<file path="config.mk">
export PLATFORM = asap7
export DESIGN_NAME = regfile_master
export DESIGN_NICKNAME = d
export VERILOG_FILES = /design/src/rtl/regfile_master_pkg.sv /design/src/rtl/regfile_master.sv
export SDC_FILE = /design/constraint.sdc
export NUM_CORES = 1
export LEC_CHECK = 0
export BUFFER_PORTS_ARGS = -buffer_cell BUFx3_ASAP7_75t_R
export CORE_AREA = 2 2 11.6 11.8
export CORNER = WC
export CTS_CLUSTER_DIAMETER = 20
export CTS_CLUSTER_SIZE = 25
export DETAILED_ROUTE_END_ITERATION = 8
export DIE_AREA = 0 0 13.6 13.8
export GPL_TIMING_DRIVEN = 1
export PLACE_DENSITY = 0.78
export SKIP_CTS_REPAIR_TIMING = 1
export SLEW_MARGIN = 20
export SYNTH_ARGS = -nofsm -noshare
export SYNTH_HDL_FRONTEND = slang
export SYNTH_SLANG_ARGS = --single-unit
</file>
<file path="constraint.sdc">
# times in ps, capacitances in fF
create_clock -name CLK -period 590 [get_ports CLK]
set_input_delay 29.5 -clock CLK [delete_from_list [all_inputs] [get_ports CLK]]
set_output_delay 29.5 -clock CLK [all_outputs]
set_load 1 [all_outputs]
</file>
<file path="src/rtl/regfile_master_pkg.sv">
// Shared opcode constants and FSM state encoding for regfile_master.
package regfile_master_pkg;

  localparam logic [1:0] OP_WRITE   = 2'b00;
  localparam logic [1:0] OP_READ    = 2'b01;
  localparam logic [1:0] OP_RMW     = 2'b10;
  localparam logic [1:0] OP_ILLEGAL = 2'b11;

  typedef enum logic [2:0] {
    S_IDLE = 3'd0,
    S_WR   = 3'd1,
    S_RD   = 3'd2,
    S_WAIT = 3'd3,
    S_WB   = 3'd4,
    S_RESP = 3'd5
  } state_t;

endpackage

</file>
<file path="src/rtl/regfile_master.sv">
// Command-driven master for an external register file: WRITE, READ and
// read-modify-write ADD, with an error response for the illegal opcode.
//
// Handshakes: both command and response channels use strict valid/ready.
// A beat transfers on the rising edge where valid && ready are both 1.
// The command source holds Cmd_* stable while Cmd_Ready is 0; Cmd_Ready is
// only high in IDLE. Once Rsp_Valid rises it stays high, with Rsp_Data and
// Rsp_Err frozen, until the edge where Rsp_Ready is also high.
module regfile_master
  import regfile_master_pkg::*;
#(
  parameter int WIDTH = 16,
  parameter int DEPTH = 8,
  parameter int AddrW = 3
) (
  input  logic             CLK,
  input  logic             RST,
  input  logic             Cmd_Valid,
  output logic             Cmd_Ready,
  input  logic [1:0]       Cmd_Op,
  input  logic [AddrW-1:0] Cmd_Addr,
  input  logic [WIDTH-1:0] Cmd_Data,
  output logic             Rsp_Valid,
  input  logic             Rsp_Ready,
  output logic [WIDTH-1:0] Rsp_Data,
  output logic             Rsp_Err,
  output logic             RdEn,
  output logic             WrEn,
  output logic [AddrW-1:0] Address,
  output logic [WIDTH-1:0] WrData,
  input  logic [WIDTH-1:0] RdData
);

  // The address port must cover exactly the register file.
  if (DEPTH != 2 ** AddrW) begin : g_depth_check
    $error("regfile_master: DEPTH must equal 2**AddrW");
  end

  state_t           r_state;
  state_t           w_next;
  logic [1:0]       r_op;
  logic [AddrW-1:0] r_addr;
  logic [WIDTH-1:0] r_data;
  logic [WIDTH-1:0] r_result;
  logic             r_err;
  logic             w_accept;
  logic [WIDTH-1:0] w_sum;

  // Cmd_Ready is forced low while reset is asserted.
  assign Cmd_Ready = (r_state == S_IDLE) && !RST;
  assign w_accept  = Cmd_Valid && Cmd_Ready;
  // RMW sum wraps modulo 2**WIDTH; carry is discarded.
  assign w_sum     = r_result + r_data;

  // State register; reset drops any in-flight command.
  always_ff @(posedge CLK) begin
    if (RST) r_state <= S_IDLE;
    else     r_state <= w_next;
  end

  // Next-state decode.
  always_comb begin
    w_next = r_state;
    case (r_state)
      S_IDLE: begin
        if (w_accept) begin
          case (Cmd_Op)
            OP_WRITE: w_next = S_WR;
            OP_READ:  w_next = S_RD;
            OP_RMW:   w_next = S_RD;
            default:  w_next = S_RESP;
          endcase
        end
      end
      S_WR:    w_next = S_IDLE;
      S_RD:    w_next = S_WAIT;
      S_WAIT:  w_next = (r_op == OP_RMW) ? S_WB : S_RESP;
      S_WB:    w_next = S_RESP;
      S_RESP:  if (Rsp_Ready) w_next = S_IDLE;
      default: w_next = S_IDLE;
    endcase
  end

  // Command latch and result register (read capture, RMW sum, error zero).
  always_ff @(posedge CLK) begin
    if (RST) begin
      r_op     <= OP_WRITE;
      r_addr   <= '0;
      r_data   <= '0;
      r_result <= '0;
      r_err    <= 1'b0;
    end else begin
      if (w_accept) begin
        r_op     <= Cmd_Op;
        r_addr   <= Cmd_Addr;
        r_data   <= Cmd_Data;
        r_err    <= (Cmd_Op == OP_ILLEGAL);
        r_result <= '0;
      end
      if (r_state == S_WAIT) r_result <= RdData;
      if (r_state == S_WB)   r_result <= w_sum;
    end
  end

  // Strobes are pure state decodes, so RdEn and WrEn cannot overlap.
  assign RdEn      = (r_state == S_RD);
  assign WrEn      = (r_state == S_WR) || (r_state == S_WB);
  assign Address   = r_addr;
  assign WrData    = (r_state == S_WB) ? w_sum : r_data;
  assign Rsp_Valid = (r_state == S_RESP);
  assign Rsp_Data  = r_result;
  assign Rsp_Err   = r_err;

endmodule

</file>
==> results of run 1 <==
-- worst paths after layout --
kind                                   from           end  slack, ps  depth (start not counted)
worst max register to register  Rsp_Data[1]  Rsp_Data[14]         52                         10
worst min register to register      r_op[0]       r_op[0]        100                          2
worst min-delay path                    RST    r_state[2]          3                          2
worst max-delay path            Rsp_Data[1]    WrData[12]        -35                         10
-- cells by family (layout without fill, tap and decap cells) --
kind of cell	after synthesis	after routing
compound gates	124	124
simple gates	80	80
buf+inv	79	216
xor+xnor	43	43
flops	41	41
fa+ha+maj	9	9
-- state kept, by name, summed over array words and instances (netlist names) --
signal    count
Address       3
r_data       16
r_state       3
Rsp_Data     16
Rsp_Err       1
r_op          2
-- per-layer routing --
| layer | vias to the layer above | wire length, µm | GRT usage [%] |
|---|---|---|---|
| M1 | 1540 | - | - |
| M2 | 2053 | 391 | 13.3 |
| M3 | 231 | 564 | 13.6 |
| M4 | 59 | 125 | 3.50 |
| M5 | 0 | 51 | 2.06 |
| M6 | 0 | 0 | 0 |
| M7 | - | 0 | 0 |
-- layout make-up --
cell class / instances / share of cell area [%]
Multi-Input combinational cell: 256 / 50.6
Timing Repair Buffer: 169 / 22.4
Sequential cell: 41 / 19.7
Tap cell: 70 / 3.36
Inverter: 39 / 2.83
Clock buffer: 7 / 0.913
Clock inverter: 1 / 0.120
-- power groups by stage --
stage / registers (W) / logic, W / clock network [W]
2_1_floorplan: 0.0000860 / 0.0000835 / 0
3_3_place_gp: 0.0000902 / 0.0000984 / 0
3_5_place_dp: 0.0000905 / 0.0000991 / 0
4_1_cts: 0.0000877 / 0.0000995 / 0.0000333
5_1_grt: 0.0000878 / 0.000115 / 0.0000350
6_report: 0.0000870 / 0.000110 / 0.0000332
-- worst reg2reg max path, stage by stage, from the launching register on --
cell,delay (ps)
DFFHQNx1,107
INVx2,31
FAx1,42
MAJx2,53
MAJx2,45
OA21x2,46
OA221x2,58
BUFx2,35
XNOR2x1,29
AO222x2,64
AND2x4,30
-- synth_stat cells, types with 5 or more instances --
library cell	number
INVx1	39
AND2x2	19
XNOR2x2	21
AOI21x1	5
OR2x2	7
NOR2x1	9
OA21x2	33
BUFx2	29
AO221x1	10
OA211x2	13
OR3x1	7
BUFx3	5
XOR2x2	14
AO21x1	24
DFFHQNx1	41
OAI21x1	18
AND3x1	8
MAJx2	8
XNOR2x1	6
NAND2x1	16
-- metrics by stage --
stage          hold slack, ps  std cells
2_1_floorplan            46.6        376
3_3_place_gp             70.0        498
3_5_place_dp             70.2        498
4_1_cts                 -30.7        506
5_1_grt                  1.79        583
6_report                 2.59        583
-- placed cells by master, fill, tap and decap left out, drive strengths merged, types with 9 or more instances in the layout --
cell type  Yosys  final
BUF           40    176
DFFHQN        41     41
INV           39     40
OA21          33     33
XNOR2         27     27
AO21          24     24
AND2          20     20
OAI21         18     18
NAND2         17     17
XOR2          16     16
OA211         13     13
AO221         10     10
NOR2           9      9
==> impl_metrics.py, run 1 <==
metrics = {
    "detailed_routing": {
        "drt_wl_total_um": 1130,
        "route.detailed.drc": 0,
        "ant_nets": 0,
        "first_iter_violations": 119,
        "viasPerCell": 6.66,
        "routedWlPerCell_um": 1.94,
        "dr.pass1.iters": 4,
        "vias": 3883,
    },
    "clock_network": {
        "clockRootBuffer": "BUFx2",
        "clock_latency_ps": 82,
        "clk_pin_slew_worst_paths_ps": 62,
        "numClockSinks": 41,
        "cts.htree.levels": 2,
        "ctsLongestPathBuffers": 2,
        "cts_tree": "built",
        "cts_buffers": 5,
    },
    "outcome": {
        "violations": "setup timing",
        "outcome": "finished with violations",
    },
    "sta": {
        "setup_violations": 8,
        "finalSetupTns_ps": -154,
        "slew_headroom_pct": 39.7,
        "max_slew.worst_pin.slew_ps": 193,
        "min_period_ps": 625,
        "fin_crit_sh_pct": 106,
        "final_max_slew_viol_count": 0,
        "finalWorstSetupSlack_ps": -34.5,
        "grt_setup_unrepaired": "yes",
        "fmax_mhz": 1600,
        "skew_ps": 8.10,
        "hold_viol": 0,
    },
    "floorplan": {
        "io_pins": 81,
        "rows": 35,
        "initial_core_util_pct": 53.2,
        "core_region_area_um2": 89.8,
        "dieWidth_um": 13.6,
        "die_h_um": 13.8,
        "dieArea_um2": 188,
    },
    "power": {
        "power.total_w": 0.000231,
        "power.internal_w": 0.000152,
        "sw_frac_of_total_pct": 33.8,
        "combPwrFrac_pct": 47.9,
        "powerDensity_nw_per_um2": 3800,
        "sequentialPowerShare_pct": 37.7,
        "ir_worst_vdd_mv": 1.32,
        "leakage_nw": 806,
        "p_switching_w": 0.0000780,
        "pwr-share-clk_pct": 14.4,
    },
    "final_layout": {
        "post-route-util_pct": 67.6,
        "regArea_um2": 12.0,
        "nFillCells": 501,
        "drive_gt1_share_pct": 59.8,
        "layout.nets": 554,
        "final_area_um2": 60.7,
        "areaGrowthSynthToFinish_pct": 27.1,
        "diodes": 0,
        "multiInputGateArea_um2": 30.7,
    },
    "worst_setup_path": {
        "critPathBufInv": 2,
        "cp_top_family": "compound AO/OA/AOI/OAI gates",
        "cp-end-kind": "output pin",
        "cp.arrival_ps": 595,
        "path_cells": "INVx2 > FAx1 > MAJx2 > MAJx2 > OA21x2 > OA21x2 > OA21x2 > XNOR2x2 > OA21x2 > BUFx3",
        "cpPeakStageDelay_ps": 107,
        "crit_required_ps": 561,
        "path_common_cell": "OA21x2",
        "crit_path_max_fanout": 4,
        "worst_setup_path_start_kind": "flop",
        "crit_slowest_cell": "DFFHQNx1",
        "path_class": "flop to output pin",
    },
    "yosys": {
        "synth_compound_area_share_pct": 31.1,
        "synth_comb_area_leader": "compound AO/OA/AOI/OAI gates",
        "yosys.area_share.simple_pct": 15.9,
        "yosysWarnings": 1,
        "synth_xor_area_share_pct": 14.7,
        "ys_ff_latch": 41,
        "synth_area_um2": 47.7,
        "synthFlopType": "DFFHQNx1",
        "ys_types": 41,
        "synthCells": 376,
        "syn_nets": 418,
        "synth_top_area_share_pct": 25.0,
        "ys_seq_area_share_pct": 25.0,
        "async_flop_share_pct": 0,
        "synth_top_area_cell": "DFFHQNx1",
        "syn_avg_cell_area_um2": 0.127,
        "synth_fa_ha_area_share_pct": 2.63,
        "synth_area_leaders": "DFFHQNx1, OA21x2, XNOR2x2, XOR2x2, BUFx2",
    },
    "placed_design": {
        "dpl-instance-area_um2": 54.4,
        "portBuffers": 80,
        "gp_congestion": 0.583,
        "dp_hpwl_um": 820,
        "pre_cts_ws_ps": 37.9,
    },
    "job": {
        "cap_violations": 0,
    },
    "min_path": {
        "min-delay-path-class": "primary input to flop",
    },
    "global_routing": {
        "grt_overflow_total": 0,
        "gr-usage-all-layers_pct": 6.67,
        "grt_pass1_wl_um": 1640,
        "first_global_vias": 3295,
        "grt_max_degree": 38,
    },
}
(Power assumes the default switching activity.)
==> inputs of run 2 (changes only) <==
--- a/config.mk
+++ b/config.mk
@@ -5,6 +5,7 @@
 export SDC_FILE = /design/constraint.sdc
 export NUM_CORES = 1
 export LEC_CHECK = 0
+export ABC_CLOCK_PERIOD_IN_PS = 590
 export BUFFER_PORTS_ARGS = -buffer_cell BUFx3_ASAP7_75t_R
 export CORE_AREA = 2 2 11.6 11.8
 export CORNER = WC
@@ -19,3 +20,4 @@
 export SYNTH_ARGS = -nofsm -noshare
 export SYNTH_HDL_FRONTEND = slang
 export SYNTH_SLANG_ARGS = --single-unit
+export TNS_END_PERCENT = 50
==> impl_metrics.py, run 2 (synthesis results as in run 1) <==
metrics = {
    "global_routing": {
        "first_global_vias": 3295,
        "grt_pass1_wl_um": 1640,
        "grt_overflow_total": 0,
        "gr-usage-all-layers_pct": 6.67,
        "grt_max_degree": 38,
    },
    "sta": {
        "final_max_slew_viol_count": 0,
        "min_period_ps": 625,
        "fmax_mhz": 1600,
        "hold_viol": 0,
        "skew_ps": 7.64,
        "finalSetupTns_ps": -156,
        "fin_crit_sh_pct": 106,
        "max_slew.worst_pin.slew_ps": 190,
        "grt_setup_unrepaired": "yes",
        "finalHoldWorstSlack_ps": 1.63,
        "slew_headroom_pct": 40.5,
        "finalWorstSetupSlack_ps": -35.0,
        "setup_violations": 8,
    },
    "power": {
        "sequentialPowerShare_pct": 37.7,
        "p_switching_w": 0.0000778,
        "ir_worst_vdd_mv": 1.32,
        "leakage_nw": 806,
        "powerDensity_nw_per_um2": 3800,
        "sw_frac_of_total_pct": 33.8,
        "combPwrFrac_pct": 47.9,
        "power.internal_w": 0.000152,
        "power.total_w": 0.000230,
        "pwr-share-clk_pct": 14.3,
    },
    "job": {
        "cap_violations": 0,
    },
    "floorplan": {
        "core_region_area_um2": 89.8,
        "initial_core_util_pct": 53.2,
        "dieWidth_um": 13.6,
        "rows": 35,
        "die_h_um": 13.8,
        "dieArea_um2": 188,
        "io_pins": 81,
    },
    "clock_network": {
        "clk_pin_slew_worst_paths_ps": 61,
        "clockRootBuffer": "BUFx2",
        "cts_tree": "built",
        "clock_latency_ps": 82,
        "numClockSinks": 41,
        "cts.htree.levels": 2,
        "cts_buffers": 5,
        "ctsLongestPathBuffers": 2,
    },
    "outcome": {
        "outcome": "finished with violations",
        "violations": "setup timing",
    },
    "detailed_routing": {
        "ant_nets": 0,
        "route.detailed.drc": 0,
        "vias": 3899,
        "first_iter_violations": 133,
        "dr.pass1.iters": 4,
        "viasPerCell": 6.69,
        "drt_wl_total_um": 1130,
        "routedWlPerCell_um": 1.94,
    },
    "min_path": {
        "min-delay-path-class": "primary input to flop",
    },
    "final_layout": {
        "final_common_cell": "BUFx2",
        "drive_gt1_share_pct": 59.8,
        "post-route-util_pct": 67.6,
        "diodes": 0,
        "layout_common_cells": "BUFx2, BUFx3, DFFHQNx1, INVx1, OA21x2",
        "areaGrowthSynthToFinish_pct": 27.1,
        "layout.nets": 554,
    },
    "worst_setup_path": {
        "path_common_cell": "OA21x2",
        "critPathBufInv": 2,
        "path_cells": "INVx2 > FAx1 > MAJx2 > MAJx2 > OA21x2 > OA21x2 > OA21x2 > XNOR2x2 > OA21x2 > BUFx3",
        "cpPeakStageDelay_ps": 107,
        "worst_setup_path_start_kind": "flop",
        "cp-end-kind": "output pin",
        "crit_path_max_fanout": 4,
        "cp_top_family": "compound AO/OA/AOI/OAI gates",
        "crit_slowest_cell": "DFFHQNx1",
        "cp.arrival_ps": 595,
        "path_class": "flop to output pin",
        "crit_required_ps": 561,
    },
    "placed_design": {
        "pre_cts_ws_ps": 37.9,
        "portBuffers": 80,
        "dp_hpwl_um": 820,
        "gp_congestion": 0.583,
    },
}
run 2: area by class of cell:
type | count | area (µm²)
multi-input combinational | 256 | 30.7
fill | 501 | 29.1
timing repair buffer | 169 | 13.6
sequential | 41 | 12.0
tap | 70 | 2.04
inverter | 39 | 1.72
clock buffer | 7 | 0.554
clock inverter | 1 | 0.0729
run 2: final timing paths:
| kind | from | to | slack [ps] | cells past startpoint |
|---|---|---|---|---|
| max | Rsp_Data[1] | WrData[12] | -35 | 10 |
| min | RST | r_state[2] | 2 | 2 |
| max reg2reg | Rsp_Data[1] | Rsp_Data[14] | 51 | 10 |
| min reg2reg | r_op[0] | r_op[0] | 100 | 2 |
run 2: per-layer routing:
| metal | global-route usage [%] | up-vias | wire [µm] |
|---|---|---|---|
| M1 | - | 1540 | - |
| M2 | 13.3 | 2069 | 393 |
| M3 | 13.6 | 233 | 566 |
| M4 | 3.50 | 57 | 124 |
| M5 | 2.06 | 0 | 48 |
| M6 | 0 | 0 | 0 |
| M7 | 0 | - | 0 |
run 2: power groups by stage:
stage	clock [W]	combinational [W]	sequential, W
2_1_floorplan	0	0.0000835	0.0000860
3_3_place_gp	0	0.0000984	0.0000902
3_5_place_dp	0	0.0000991	0.0000905
4_1_cts	0.0000333	0.0000995	0.0000877
5_1_grt	0.0000350	0.000115	0.0000878
6_report	0.0000331	0.000110	0.0000869
run 2: through the flow:
step	instances	instance area, µm²
after global placement	498	54.4
after detailed placement	498	54.4
after floorplan	376	47.7
final	583	60.7
after CTS	506	55.0
after global routing	583	60.7
==> inputs of run 3 (changes only) <==
--- a/config.mk
+++ b/config.mk
@@ -7,14 +7,14 @@
 export LEC_CHECK = 0
 export ABC_CLOCK_PERIOD_IN_PS = 590
 export BUFFER_PORTS_ARGS = -buffer_cell BUFx3_ASAP7_75t_R
-export CORE_AREA = 2 2 11.6 11.8
+export CORE_AREA = 2 2 13 10.5
 export CORNER = WC
 export CTS_CLUSTER_DIAMETER = 20
 export CTS_CLUSTER_SIZE = 25
 export DETAILED_ROUTE_END_ITERATION = 8
-export DIE_AREA = 0 0 13.6 13.8
+export DIE_AREA = 0 0 15 12.5
 export GPL_TIMING_DRIVEN = 1
-export PLACE_DENSITY = 0.78
+export PLACE_DENSITY = 0.79
 export SKIP_CTS_REPAIR_TIMING = 1
 export SLEW_MARGIN = 20
 export SYNTH_ARGS = -nofsm -noshare
==> impl_metrics.py, run 3 (synthesis results as in run 1) <==
metrics = {
    "outcome": {
        "outcome": "finished with violations",
        "violations": "setup timing",
    },
    "worst_setup_path": {
        "worst_setup_path_start_kind": "flop",
        "cp.arrival_ps": 601,
        "crit_path_max_fanout": 4,
        "cp-end-kind": "output pin",
        "crit_slowest_cell": "DFFHQNx1",
        "critPathBufInv": 1,
        "path_cells": "NOR2x1 > FAx1 > MAJx2 > MAJx2 > OA21x2 > OA221x2 > XNOR2x1 > AND2x2 > XNOR2x1 > BUFx3",
        "crit_required_ps": 561,
        "cpPeakStageDelay_ps": 103,
        "cp_top_family": "adder cells",
        "path_class": "flop to output pin",
    },
    "min_path": {
        "min-delay-path-class": "primary input to flop",
    },
    "detailed_routing": {
        "wl_m2_um": 451,
        "wl_m4_um": 135,
        "routedWlPerCell_um": 2.11,
        "wl_m3_um": 529,
        "viasPerCell": 6.93,
        "top_layer_used": "M5",
        "drt_wl_total_um": 1170,
        "vias": 3821,
        "ant_nets": 0,
        "route.detailed.drc": 0,
        "first_iter_violations": 117,
        "dr.pass1.iters": 4,
    },
    "sta": {
        "max_slew.worst_pin.slew_ps": 171,
        "skew_ps": 6.71,
        "hold_viol": 0,
        "finalSetupTns_ps": -207,
        "slew_headroom_pct": 46.5,
        "setup_violations": 8,
        "fin_crit_sh_pct": 107,
        "finalWorstSetupSlack_ps": -40.5,
        "min_period_ps": 631,
        "fmax_mhz": 1590,
        "grt_setup_unrepaired": "yes",
        "final_max_slew_viol_count": 0,
    },
    "floorplan": {
        "dieWidth_um": 15,
        "dieArea_um2": 188,
        "io_pins": 81,
        "initial_core_util_pct": 54.0,
        "rows": 30,
        "core_region_area_um2": 88.4,
        "die_h_um": 12.5,
    },
    "final_layout": {
        "layout.nets": 532,
        "final_common_cell": "BUFx3",
        "final_area_um2": 59.5,
        "layout_common_cells": "BUFx3, BUFx2, DFFHQNx1, INVx1, OA21x2",
        "areaGrowthSynthToFinish_pct": 24.6,
        "diodes": 0,
        "drive_gt1_share_pct": 58.0,
        "nFillCells": 477,
    },
    "clock_network": {
        "clock_latency_ps": 85,
        "cts_tree": "built",
        "numClockSinks": 41,
        "cts_buffers": 5,
        "ctsLongestPathBuffers": 2,
        "cts.htree.levels": 2,
        "clk_pin_slew_worst_paths_ps": 42,
        "clockRootBuffer": "BUFx4",
    },
    "placed_design": {
        "pre_cts_ws_ps": 30.7,
        "portBuffers": 80,
        "dpl-instance-area_um2": 54.3,
        "gp_congestion": 0.584,
        "dp_hpwl_um": 890,
    },
    "power": {
        "p_switching_w": 0.0000800,
        "sequentialPowerShare_pct": 35.6,
        "ir_worst_vdd_mv": 3.67,
        "combPwrFrac_pct": 43.7,
        "sw_frac_of_total_pct": 32.6,
        "power.internal_w": 0.000164,
        "leakage_nw": 793,
        "powerDensity_nw_per_um2": 4120,
        "pwr-share-clk_pct": 20.6,
        "power.total_w": 0.000245,
    },
    "global_routing": {
        "grt_overflow_total": 0,
        "grt_pass1_wl_um": 1780,
        "gr-usage-all-layers_pct": 7.30,
        "grt_max_degree": 38,
        "first_global_vias": 3471,
    },
    "job": {
        "cap_violations": 0,
    },
}
run 3: path summary, 6_finish.rpt:
check / startpoint / end / slack [ps] / cells past startpoint
max reg2reg: Rsp_Data[0] / Rsp_Data[14] / 40 / 10
min: Cmd_Data[4] / r_data[4] / 0.6 / 3
min reg2reg: r_op[0] / r_op[0] / 102 / 2
max: Rsp_Data[0] / WrData[14] / -41 / 10
run 3: routing by layer:
metal	global-route usage, %	vias up
M2	16.4	2044
M3	13.8	231
M4	3.51	53
M1	-	1493
M6	0	0
M7	0	-
M5	1.67	0
run 3: area by class of cell:
type                    instances  area, µm²  share of cell area [%]
clock buffers                   6      0.948                    1.59
clock inverters                 2      0.175                   0.294
inverters                      39       1.72                    2.89
multi-input cells             256       31.0                    52.0
flip-flops and latches         41       12.0                    20.1
well taps                      60       1.75                    2.94
repair buffers                147       12.0                    20.1
run 3: worst min-delay path, cell delays in order:
cell and delay, ps:
BUFx2 23, BUFx3 25, OA21x2 34
run 3: per-stage QoR:
stage	utilization (%)	hold slack [ps]	std cells
global placement	61.4	70.0	491
detailed placement	61.4	70.2	491
global route	67.3	-0.223	551
floorplan	-	46.6	376
finish	67.3	0.643	551
CTS	62.7	-26.9	499
run 3: power by group through the flow:
stage | Clock (W) | Sequential [W] | Combinational (W)
final | 0.0000506 | 0.0000873 | 0.000107
after global routing | 0.0000529 | 0.0000882 | 0.000112
after CTS | 0.0000508 | 0.0000876 | 0.000101
after detailed placement | 0 | 0.0000902 | 0.000100
after global placement | 0 | 0.0000899 | 0.0000994
after floorplan | 0 | 0.0000860 | 0.0000835
